===== config.mk =====
export PLATFORM = ihp-sg13g2
export DESIGN_NAME = msk_sbox_layer_sequencer
export DESIGN_NICKNAME = d
export VERILOG_FILES = /design/src/rtl/msk_sbox_layer_sequencer.sv
export SDC_FILE = /design/constraint.sdc
export NUM_CORES = 1
export LEC_CHECK = 0
export BUFFER_PORTS_ARGS = -buffer_cell sg13g2_buf_2
export CORE_ASPECT_RATIO = 0.5
export CORE_MARGIN = 24
export CORE_UTILIZATION = 45
export DETAILED_ROUTE_END_ITERATION = 8
export HOLD_SLACK_MARGIN = 0.06
export PLACE_DENSITY_LB_ADDON = 0.1
export SKIP_LAST_GASP = 1
export SLEW_MARGIN = 20
export SYNTH_ARGS = -nofsm -noshare
export SYNTH_HDL_FRONTEND = slang
export SYNTH_SLANG_ARGS = --single-unit

===== constraint.sdc =====
create_clock -name clk -period 1.4 [get_ports clk]
set_clock_uncertainty 0.05 [all_clocks]
set_input_delay 0.07 -clock clk [delete_from_list [all_inputs] [get_ports clk]]
set_output_delay 0.07 -clock clk [all_outputs]
set_load 0.1 [all_outputs]

===== src/rtl/msk_sbox_layer_sequencer.sv =====
// Feeds a buffered masked state to the dual S-box unit one bundle per enabled cycle and reassembles the results.
// Build option: define SBOX_SEQ_CLEAR_EN to zero buffer/result after each output handshake and gate sb_cols outside RUN.
module msk_sbox_layer_sequencer #(
  parameter int d      = 2,
  parameter int PDSBOX = 0,
  parameter int Nbits  = 128
) (
  input  logic                           clk,
  input  logic                           rst_n,
  input  logic                           in_valid,
  output logic                           in_ready,
  input  logic                           in_inverse,
  input  logic [d*Nbits-1:0]             state_in,
  output logic                           out_valid,
  input  logic                           out_ready,
  output logic [d*Nbits-1:0]             state_out,
  input  logic                           rnd_valid,
  output logic                           rnd_consume,
  output logic [d*Nbits/(2**PDSBOX)-1:0] sb_cols,
  output logic                           sb_enable,
  output logic                           sb_inverse,
  input  logic [d*Nbits/(2**PDSBOX)-1:0] sb_cols_post
);
  localparam int NB        = 2**PDSBOX;
  localparam int SIZE_BUND = d*Nbits/NB;
  localparam int CW        = $clog2(NB+3);
  localparam logic [CW-1:0] LAST_CNT = CW'(NB+2);

  localparam logic [1:0] IDLE = 2'd0;
  localparam logic [1:0] RUN  = 2'd1;
  localparam logic [1:0] DONE = 2'd2;

  logic [1:0]           state_q, state_d;
  logic [CW-1:0]        cnt_q, cnt_d;
  logic                 inv_q, inv_d;
  logic [d*Nbits-1:0]   buf_q, buf_d;
  logic [d*Nbits-1:0]   res_q, res_d;
  logic [SIZE_BUND-1:0] cols_run;

  // Bundle selected by cnt; the three flush slots past the last bundle present zeros.
  always_comb begin
    cols_run = '0;
    for (int k = 0; k < NB; k++) begin
      if (cnt_q == CW'(k)) cols_run = buf_q[k*SIZE_BUND +: SIZE_BUND];
    end
  end

  always_comb begin
    state_d = state_q;
    cnt_d   = cnt_q;
    inv_d   = inv_q;
    buf_d   = buf_q;
    res_d   = res_q;
    case (state_q)
      IDLE: begin
        if (in_valid) begin
          state_d = RUN;
          cnt_d   = '0;
          inv_d   = in_inverse;
          buf_d   = state_in;
        end
      end
      RUN: begin
        if (rnd_valid) begin
          // The unit's output lags its input by three enabled cycles.
          for (int k = 0; k < NB; k++) begin
            if (cnt_q == CW'(k+3)) res_d[k*SIZE_BUND +: SIZE_BUND] = sb_cols_post;
          end
          if (cnt_q == LAST_CNT) state_d = DONE;
          else                   cnt_d   = cnt_q + 1'b1;
        end
      end
      DONE: begin
        if (out_ready) begin
          state_d = IDLE;
`ifdef SBOX_SEQ_CLEAR_EN
          buf_d = '0;
          res_d = '0;
`endif
        end
      end
      default: state_d = IDLE;
    endcase
  end

  always_ff @(posedge clk or negedge rst_n) begin
    if (!rst_n) begin
      state_q <= IDLE;
      cnt_q   <= '0;
      inv_q   <= 1'b0;
      buf_q   <= '0;
      res_q   <= '0;
    end else begin
      state_q <= state_d;
      cnt_q   <= cnt_d;
      inv_q   <= inv_d;
      buf_q   <= buf_d;
      res_q   <= res_d;
    end
  end

`ifdef SBOX_SEQ_CLEAR_EN
  assign sb_cols = (state_q == RUN) ? cols_run : '0;
`else
  logic [SIZE_BUND-1:0] cols_q, cols_d;

  assign cols_d = (state_q == RUN) ? cols_run : cols_q;

  always_ff @(posedge clk or negedge rst_n) begin
    if (!rst_n) cols_q <= '0;
    else        cols_q <= cols_d;
  end

  assign sb_cols = cols_d;
`endif

  assign in_ready    = (state_q == IDLE);
  assign out_valid   = (state_q == DONE);
  assign sb_enable   = (state_q == RUN) && rnd_valid;
  assign rnd_consume = sb_enable;
  assign sb_inverse  = inv_q;
  assign state_out   = res_q;

endmodule


# == Word level (Yosys, flattened, before mapping) ==
# Index checks and enable logic that the tools add are counted.
# totals
ff_bits,773
latchBits,0
ramBits,0
rom_bits,0
input_bits,518
output_inout_bits,517
elab_cells,34
memories,0
# op_classes
n_addsub,1
n_mul,0
div,0
magnitude_cmp,0
eq_ne,8
n_shift,0
muxes,11
bitwise,0
n_reduce_logical,8
# ops
op,count
$mux W256,2
$mux W2,7
$ne A2 B2 Y1 const B,4
$reduce_and A4 Y1,2
$pmux W2 S3,1
$eq A2 B2 Y1 const B,2
$logic_not A2 Y1,2
$pmux W2 S2,1
$reduce_and A3 Y1,1
$add A2 B1 Y2 const B,1
$eq A2 B1 Y1 const B,1
$ne A2 B1 Y1 const B,1
$reduce_and A2 Y1,1
$reduce_bool A2 Y1,1
$logic_and A1 B1 Y1,1

# == Longest topological paths before layout ==
# Gate-level depths: netlist of the first run.
# logic_depth
depth_word,4
ltp_mapped,8

# == Worst setup path before layout of the first run ==
# No wires, ideal clock.
# synth_path
path_type,reg-to-reg
startpoint,reg state_q[0]
endpoint,reg cols_q[215]
arrival_time_ns,1.509
required_ns,0.994
slack_ns,-0.516
stages_incl_launch_ff,8
n_path_buf,4
period_less_slack_ns,1.916
cell_sequence,dfrbpq_1 -> buf_4 -> nor2b_1 -> nand3_1 -> buf_4 -> buf_4 -> buf_4 -> o21ai_1
# synth_between
elab_chain_len,2
# synth_lines
item,line_no,source
"start, declared",33,"logic [1:0] state_q, state_d;"
"start signal, assigned",94,state_q <= state_d;
$eq A2 B1 Y1,107,assign cols_d = (state_q == RUN) ? cols_run : cols_q;
$mux W256,107,
named net sb_cols[215],19,"output logic [d*Nbits/(2**PDSBOX)-1:0] sb_cols,"
"end signal, assigned",111,else cols_q <= cols_d;
"end, declared",105,"logic [SIZE_BUND-1:0] cols_q, cols_d;"
# The timed path passes the listed nets, and every way through them passes these cells.
# A chain may end at the register's enable or synchronous reset.

# == Final worst setup path of the first run ==
# layout_path
startpoint,reg state_q[0]
endpoint,out sb_cols[12]
# layout_between
elab_chain_len,2
# layout_lines
item,line_no
$eq A2 B1 Y1,107
$mux W256,107
"end, declared",19
# Every way passes these cells.

==> results of run 1 <==
[critical path, cell delays in order, from the launching register on]
cell      delay [ns]
dfrbpq_2        0.18
nor2b_2         0.10
nand3_1         0.15
buf_8           0.16
buf_8           0.09
buf_16          0.09
buf_1           0.08
o21ai_1         0.21
buf_16          0.15
[power breakdown]
part           internal, mW  switching [mW]
sequential             43.4            2.94
combinational          30.5            41.1
clock                  13.4            6.83
[stage by stage]
| stage | power [mW] | cell area [um^2] |
|---|---|---|
| 6_report | 138 | 96000 |
| 4_1_cts | 134 | 92600 |
| 3_5_place_dp | 110 | 75800 |
| 2_1_floorplan | 82.7 | 55100 |
| 3_3_place_gp | 110 | 75800 |
| 5_1_grt | 142 | 96000 |
[cells in the final DEF, fill, tap and decap left out, types with 3 or more instances in the layout]
| master | instances |
|---|---|
| inv_1 | 256 |
| nand2_1 | 256 |
| buf_1 | 287 |
| buf_8 | 80 |
| buf_16 | 444 |
| nand2b_1 | 3 |
| dlygate4sd3_1 | 519 |
| dfrbpq_1 | 771 |
| buf_4 | 25 |
| o21ai_1 | 257 |
| mux2_1 | 513 |
| buf_2 | 1109 |
[kinds of logic (layout without fill, tap and decap cells)]
kind of cell	Yosys count	count (layout)
buffers and inverters	380	2723
multiplexers	513	513
AO/OA/AOI/OAI	260	260
AND/OR/NAND/NOR	270	270
flip-flops	773	773
[synth_stat cells (all sizes together)]
cell type / number
nand3: 2
a21oi: 1
nand4: 1
o21ai: 257
a21o: 2
nand2b: 4
dfrbpq: 773
nor2b: 2
nand3b: 1
mux2: 513
nor2: 2
and2: 1
nor3: 1
buf: 121
nand2: 256
inv: 259
[state kept, by name (all words and copies together) (netlist names)]
name        count
cols_q        256
state_q         2
cnt_q           2
state_out     256
buf_q         256
sb_inverse      1
[layer usage]
layer   global-route usage  routed length (um)  up-vias
Metal1                   -                   -    12550
Metal2               0.365              104000    12865
Metal3               0.157               57000      755
Metal4             0.00950                8800        4
Metal5                   0                  22        -
[worst paths after layout]
path | startpoint | to | slack (ns) | cells past startpoint
min reg2reg | cols_q[141]$_DFF_PN0_ | cols_q[141]$_DFF_PN0_ | 0.24 | 2
min in group clk | sb_cols_post[239] | state_out[239]$_DFFE_PN0P_ | 0.22 | 3
min | rst_n | buf_q[29]$_DFFE_PN0P_ | 0.11 | 3
max | state_q[0]$_DFFE_PN0P_ | sb_cols[12] | -0.28 | 8
max reg2reg | state_q[0]$_DFFE_PN0P_ | cols_q[37]$_DFF_PN0_ | -0.25 | 14
max in group asynchronous | rst_n | buf_q[149]$_DFFE_PN0P_ | 0.27 | 6
[what timing repair did]
action / in CTS / in global routing
setup buffers: 219 / 157
cloned: 0 / 0
pin swaps: 169 / 182
setup endpoints to repair: 308 / 419
hold buffers: 519 / 0
endpoints found under the hold margin: 520 / 0
gates resized for setup: 91 / 210
[area by class of cell]
class,count,share of cell area
timing repair buffer,2334,0.387
sequential,773,0.395
multi-input combinational,1043,0.143
clock buffer,130,0.0612
inverter,259,0.0148
==> impl_metrics.env, run 1 <==
export IMPL_syn_inst=2196
export IMPL_crit_fanout=8
export IMPL_rows=64
export IMPL_final_nets=5043
export IMPL_fin_ws_ns=-0.284
export IMPL_whs_ns=0.108
export IMPL_clock_root_buffer="buf_16"
export IMPL_cp_start_kind="flop"
export IMPL_drc=0
export IMPL_syn_avg_cell_area_um2=25.1
export IMPL_maxCapViolCount=0
export IMPL_rsz0062_at_grt="true"
export IMPL_tritoncts="done"
export IMPL_yosysSeqAreaShare=0.688
export IMPL_antenna_cells=0
export IMPL_drtPass1Iterations=5
export IMPL_failed_checks="fanout limit, setup timing"
export IMPL_drv_fanout=1
export IMPL_multi_input_area_um2=13700
export IMPL_slew_viol_final=0
export IMPL_critPathKind="flop to primary output"
export IMPL_area_growth_pct=74.4
export IMPL_drt_iter0_markers=1947
export IMPL_synth_mux_area_frac=0.169
export IMPL_wl_mm=169
export IMPL_synth_compound_area_frac=0.0430
export IMPL_setup_viol=439
export IMPL_ir_drop_v=0.0400
export IMPL_io_pins=1035
export IMPL_final_util=0.802
export IMPL_ant_nets=0
export IMPL_min_period_ns=1.68
export IMPL_placed_cells=3520
export IMPL_status="finished, violations left"
export IMPL_start_util=0.460
export IMPL_synth_area_um2=55000
export IMPL_clock_latency_ns=0.35
export IMPL_hold_violations=0
export IMPL_synthXorXnorAreaFrac=0
export IMPL_tap_cell_count=0
export IMPL_critPathRequiredTime_ns=1.28
export IMPL_cp_end_kind="primary output"
export IMPL_synth_comb_area_leader="multiplexers"
export IMPL_cts_buffers=114
export IMPL_globalRouteOverflowTotal=0
export IMPL_fin_setup_tns_ns=-58.43
export IMPL_fin_crit_sh=1.20
export IMPL_yosysWarnings=1
export IMPL_max_freq_ghz=0.594
export IMPL_core_area_um2=120000
export IMPL_min_path_type="primary input to async pin"
export IMPL_tightestPinTransition_ns=0.273
export IMPL_cts_sinks=773
export IMPL_relSlewSlack=0.891
export IMPL_final_cells=4539
export IMPL_die_h_um=295
export IMPL_synth_distinct_cells=20
export IMPL_syn_nets=2714
export IMPL_nFillCells=3731
export IMPL_clock_path_buffers=3
export IMPL_htree_levels=4
export IMPL_synth_ff_latch_count=773
export IMPL_layout_drive_gt1_share=0.367
export IMPL_clk_pin_slew_ns=0.03
export IMPL_register_area_um2=37900
export IMPL_power_density_nw_per_um2=1440
export IMPL_globalplace_congestion=0.612
export IMPL_synthSimpleGateAreaFrac=0.0362
export IMPL_arrival_ns=1.56
export IMPL_post_place_ws_ns=-0.184
export IMPL_avgViaCountPerCell=5.77
export IMPL_grt_pass1_wl_mm=231
export IMPL_synthDominantCellAreaShare=0.688
export IMPL_synth_area_leader_cell="dfrbpq_1"
export IMPL_port_buffer_count=1034
export IMPL_fp_dieArea_um2=160000
export IMPL_routedWlPerCell_um=37.3
export IMPL_p_leak_nw=2840
export IMPL_grt_pass1_vias=26328
export IMPL_die_w_um=543
export IMPL_dp_hpwl_mm=119
export IMPL_antenna_found_initial=0
export IMPL_grt_max_degree=17
export IMPL_vias=26174
export IMPL_ys_top_cells_by_area="dfrbpq_1 (69%), mux2_1 (17%), o21ai_1 (4.2%), nand2_1 (3.4%), inv_1 (2.6%)"
export IMPL_grt_total_usage=0.127
No activity file was read; power rests on OpenSTA's default activity.
==> run 2, diff against run 1 <==
--- a/config.mk
+++ b/config.mk
@@ -6,7 +6,7 @@
 export NUM_CORES = 1
 export LEC_CHECK = 0
 export BUFFER_PORTS_ARGS = -buffer_cell sg13g2_buf_2
-export CORE_ASPECT_RATIO = 0.5
+export CORE_ASPECT_RATIO = 2
 export CORE_MARGIN = 24
 export CORE_UTILIZATION = 45
 export DETAILED_ROUTE_END_ITERATION = 8
==> run 2 against run 1 <==
Net effect: the run still ends with fanout limit, setup timing unresolved; hold slack better by 0.059 ns; non-clock buffer count rose by 10; first-iteration DRC count is 28% lower; critical path depth rose by 8; die area unchanged; cell count up 0.22%; combinational power is essentially flat; clock power barely moved; via count about the same; largest power group unchanged; utilization fell by 1.9 points; worst setup slack got worse by 0.032 ns.
==> impl_metrics.env, run 2 (synthesis results as in run 1) <==
export IMPL_status="finished, violations left"
export IMPL_failed_checks="fanout limit, setup timing"
export IMPL_relSlewSlack=0.883
export IMPL_clk_pin_slew_ns=0.03
export IMPL_tap_cell_count=0
export IMPL_globalplace_congestion=0.666
export IMPL_final_cell_mix="buf_2 (1,088), dfrbpq_1 (771), dlygate4sd3_1 (517)"
export IMPL_tritoncts="done"
export IMPL_grt_pass1_wl_mm=242
export IMPL_drtPass1Iterations=5
export IMPL_fp_dieArea_um2=160000
export IMPL_arrival_ns=1.89
export IMPL_antenna_cells=0
export IMPL_fin_crit_sh=1.23
export IMPL_max_freq_ghz=0.583
export IMPL_routedWlPerCell_um=39.3
export IMPL_ir_drop_v=0.0489
export IMPL_min_path_type="primary input to async pin"
export IMPL_start_util=0.453
export IMPL_drc=0
export IMPL_final_nets=5053
export IMPL_clock_latency_ns=0.35
export IMPL_die_h_um=543
export IMPL_grt_max_degree=17
export IMPL_critPathKind="flop to flop"
export IMPL_min_period_ns=1.72
export IMPL_maxCapViolCount=0
export IMPL_grt_total_usage=0.135
export IMPL_placed_cells=3486
export IMPL_core_area_um2=121000
export IMPL_die_w_um=295
export IMPL_hold_violations=0
export IMPL_area_growth_pct=73.0
export IMPL_clock_root_buffer="buf_16"
export IMPL_htree_levels=4
export IMPL_io_pins=1035
export IMPL_layout_drive_gt1_share=0.366
export IMPL_globalRouteOverflowTotal=0
export IMPL_p_leak_nw=2990
export IMPL_cp_end_kind="flop"
export IMPL_port_buffer_count=1034
export IMPL_rsz0062_at_grt="true"
export IMPL_rows=130
export IMPL_clock_path_buffers=3
export IMPL_wl_mm=179
export IMPL_fin_ws_ns=-0.316
export IMPL_grt_pass1_vias=27291
export IMPL_ant_nets=0
export IMPL_slew_viol_final=0
export IMPL_avgViaCountPerCell=5.75
export IMPL_crit_fanout=7
export IMPL_vias=26176
export IMPL_cp_start_kind="flop"
export IMPL_rr_worst_depth=16
export IMPL_final_common_cell="buf_2"
export IMPL_cts_buffers=114
export IMPL_post_place_ws_ns=-0.0612
export IMPL_setup_viol=280
export IMPL_final_cells=4549
export IMPL_drv_fanout=1
export IMPL_cts_sinks=773
export IMPL_dp_hpwl_mm=123
export IMPL_antenna_found_initial=0
export IMPL_tightestPinTransition_ns=0.292
export IMPL_critPathRequiredTime_ns=1.58
export IMPL_power_density_nw_per_um2=1460
export IMPL_power_mw=139
export IMPL_drt_iter0_markers=1405
==> run 2: where the power goes <==
group          switching, mW  internal, mW
combinational           41.7          30.0
clock                   6.81          13.4
sequential              3.30          43.4
==> run 2: critical path, stage by stage (launching register included) <==
cell and delay (ns):
dfrbpq_2 0.18, nor2b_2 0.11, nand3_1 0.08, buf_4 0.11, buf_16 0.09, buf_16 0.08
buf_16 0.07, buf_8 0.07, o21ai_1 0.11, buf_2 0.13, buf_1 0.08, buf_1 0.07
buf_1 0.07, buf_1 0.06, buf_1 0.06, buf_1 0.06, buf_1 0.09
==> run 2: worst paths after layout <==
path	from	to	slack, ns
setup / recovery	state_q[0]$_DFFE_PN0P_	cols_q[169]$_DFF_PN0_	-0.32
hold / removal	rst_n	cols_q[144]$_DFF_PN0_	0.17
setup reg to reg	state_q[0]$_DFFE_PN0P_	cols_q[169]$_DFF_PN0_	-0.32
hold reg to reg	cols_q[186]$_DFF_PN0_	cols_q[186]$_DFF_PN0_	0.24
max in group asynchronous	rst_n	buf_q[119]$_DFFE_PN0P_	0.57
min in group clk	sb_cols_post[48]	state_out[48]$_DFFE_PN0P_	0.22
==> run 2: timing repair <==
action                     4_1_cts  5_1_grt
hold endpoints to repair       517        0
setup buffers                  285      136
pin swaps                      197      142
gates resized for setup        133      165
gates cloned                     0        0
setup endpoints to repair      309      648
hold buffers                   517        0
==> run 2: routing by layer <==
layer / wire length, um / track usage
Metal3: 86200 / 0.236
Metal5: 276 / 0.000679
Metal2: 88500 / 0.308
Metal4: 4010 / 0.00261
==> run 2: per-stage QoR <==
stage	TNS, ns	cell area [um^2]	utilization	hold WS [ns]
after floorplan	-255.60	55100	-	0.117
after global placement	-0.278	75400	0.620	0.208
after detailed placement	-2.21	75400	0.621	0.210
after CTS	-63.57	92900	0.765	0.100
after global routing	-86.82	95200	0.784	0.112
final	-42.35	95200	0.784	0.167
==> run 2: area by class of cell <==
type	instances	area, um^2
clock buffer	130	5880
fill	3858	26300
inverter	259	1420
multi-input combinational	1043	13700
sequential	773	37900
timing repair buffer	2344	36300
==> run 3, diff against run 2 <==
--- a/config.mk
+++ b/config.mk
@@ -13,7 +13,6 @@
 export HOLD_SLACK_MARGIN = 0.06
 export PLACE_DENSITY_LB_ADDON = 0.1
 export SKIP_LAST_GASP = 1
-export SLEW_MARGIN = 20
 export SYNTH_ARGS = -nofsm -noshare
 export SYNTH_HDL_FRONTEND = slang
 export SYNTH_SLANG_ARGS = --single-unit
==> constraint.sdc (replaced) <==
create_clock -name clk -period 1.4 [get_ports clk]
set_clock_uncertainty 0.05 [all_clocks]
set_input_delay 0.28 -clock clk [delete_from_list [all_inputs] [get_ports clk]]
set_output_delay 0.28 -clock clk [all_outputs]
set_load 0.1 [all_outputs]
==> run 3 against run 2 <==
Net effect: the run still ends with fanout limit, setup timing unresolved; non-clock buffer count up 53; clock power barely moved; wire length increased by 6.0%; sequential power barely moved; critical path depth up 1; flip-flop and latch count unchanged; die area unchanged; hold slack got worse by 0.016 ns; via count up 2.9%; utilization rose by 0.99 points; critical path type unchanged; highest routed layer unchanged.
==> impl_metrics.env, run 3 (synthesis results as in run 1) <==
export IMPL_whs_ns=0.151
export IMPL_grt_pass1_vias=27518
export IMPL_final_nets=5106
export IMPL_cp_start_kind="flop"
export IMPL_start_util=0.453
export IMPL_final_common_cell="buf_2"
export IMPL_routedWlPerCell_um=41.2
export IMPL_slew_viol_final=0
export IMPL_globalRouteOverflowTotal=0
export IMPL_register_area_um2=37900
export IMPL_dr_wl_metal4_mm=6.76
export IMPL_clock_latency_ns=0.34
export IMPL_clk_pin_slew_ns=0.03
export IMPL_grt_pass1_wl_mm=247
export IMPL_area_growth_pct=75.2
export IMPL_status="finished, violations left"
export IMPL_die_w_um=295
export IMPL_max_freq_ghz=0.503
export IMPL_final_cell_mix="buf_2 (1,125), dfrbpq_1 (772), dlygate4sd3_1 (515)"
export IMPL_rr_worst_depth=17
export IMPL_io_pins=1035
export IMPL_tap_cell_count=0
export IMPL_grt_max_degree=17
export IMPL_ant_nets=0
export IMPL_grt_total_usage=0.138
export IMPL_power_density_nw_per_um2=1450
export IMPL_clock_root_buffer="buf_16"
export IMPL_setup_viol=537
export IMPL_critPathKind="flop to flop"
export IMPL_p_leak_nw=2960
export IMPL_arrival_ns=2.17
export IMPL_fin_crit_sh=1.42
export IMPL_cp_end_kind="flop"
export IMPL_cts_buffers=114
export IMPL_multi_input_area_um2=13700
export IMPL_hold_violations=0
export IMPL_maxCapViolCount=0
export IMPL_globalplace_congestion=0.678
export IMPL_relSlewSlack=0.877
export IMPL_critPathRequiredTime_ns=1.59
export IMPL_fp_dieArea_um2=160000
export IMPL_die_h_um=543
export IMPL_dp_hpwl_mm=126
export IMPL_tightestPinTransition_ns=0.308
export IMPL_avgViaCountPerCell=5.85
export IMPL_min_period_ns=1.99
export IMPL_drt_iter0_markers=1674
export IMPL_wl_mm=190
export IMPL_fin_area_um2=96400
export IMPL_drc=0
export IMPL_wl_metal3_mm=89.0
export IMPL_layout_drive_gt1_share=0.367
export IMPL_drv_fanout=1
export IMPL_placed_cell_area_um2=77800
export IMPL_fin_ws_ns=-0.586
export IMPL_ir_drop_v=0.0308
export IMPL_hold_depth=3
export IMPL_htree_levels=4
export IMPL_drt_metal2_wl_mm=93.1
export IMPL_power_mw=140
export IMPL_vias=26937
export IMPL_antenna_cells=0
export IMPL_port_buffer_count=1034
export IMPL_nFillCells=3748
export IMPL_min_path_type="primary input to flop"
export IMPL_antenna_found_initial=0
export IMPL_tritoncts="done"
export IMPL_clock_path_buffers=3
export IMPL_drtPass1Iterations=5
export IMPL_failed_checks="fanout limit, setup timing"
export IMPL_rsz0062_at_grt="true"
export IMPL_core_area_um2=121000
export IMPL_cts_sinks=773
export IMPL_rows=130
export IMPL_crit_fanout=8
[run 3: area by class of cell]
class | count | area share
Clock buffer | 130 | 0.0609
Inverter | 259 | 0.0147
Multi-Input combinational cell | 1043 | 0.142
Sequential cell | 773 | 0.393
Timing Repair Buffer | 2397 | 0.390
[run 3: worst max-delay path, cell delays in order, from the launching register on]
cell,delay [ns]
dfrbpq_1,0.18
nor2b_2,0.12
nand3_1,0.12
buf_2,0.12
buf_8,0.09
buf_8,0.10
buf_8,0.09
o21ai_1,0.22
buf_1,0.13
buf_1,0.07
buf_1,0.07
buf_1,0.06
buf_1,0.08
buf_1,0.09
buf_1,0.07
buf_1,0.08
buf_1,0.08
buf_1,0.07
[run 3: worst paths after layout]
| path | startpoint | to | slack, ns |
|---|---|---|---|
| max | state_q[0]$_DFFE_PN0P_ | cols_q[135]$_DFF_PN0_ | -0.59 |
| min | in_valid | cnt_q[0]$_DFFE_PN0P_ | 0.15 |
| max reg2reg | state_q[0]$_DFFE_PN0P_ | cols_q[135]$_DFF_PN0_ | -0.59 |
| min reg2reg | cols_q[197]$_DFF_PN0_ | cols_q[197]$_DFF_PN0_ | 0.24 |
| max in group asynchronous | rst_n | state_out[48]$_DFFE_PN0P_ | 0.42 |
| min in group asynchronous | rst_n | cols_q[7]$_DFF_PN0_ | 0.35 |
[run 3: what timing repair did]
item | CTS | global route
hold buffers | 514 | 1
setup buffers | 81 | 185
pin swaps | 45 | 79
endpoints found under the hold margin | 514 | 1
endpoints found under the setup margin | 304 | 437
gates cloned | 0 | 0
resized for setup | 35 | 185
[run 3: power breakdown]
part	internal [mW]	switching, mW	total, mW
Sequential	43.4	3.49	46.9
Clock	13.4	6.94	20.3
Combinational	30.3	42.2	72.4
Total	87.0	52.6	140
[run 3: routing by layer]
metal	global-route usage	part of all wire	vias to the layer above
Metal1	-	-	12700
Metal2	0.313	0.49	13332
Metal3	0.242	0.47	864
Metal4	0.00322	0.036	41
Metal5	0.000212	0.0040	-
[run 3: metrics by stage]
stage                      util  setup TNS (ns)  instances  setup slack [ns]
after detailed placement  0.641          -23.64       3697            -0.253
final                     0.794         -131.26       4602            -0.586
after CTS                 0.766         -118.58       4422            -0.532
after global placement    0.640          -17.97       3687            -0.171
after floorplan               -         -309.47       2196            -0.475
after global routing      0.794         -202.01       4602            -0.753
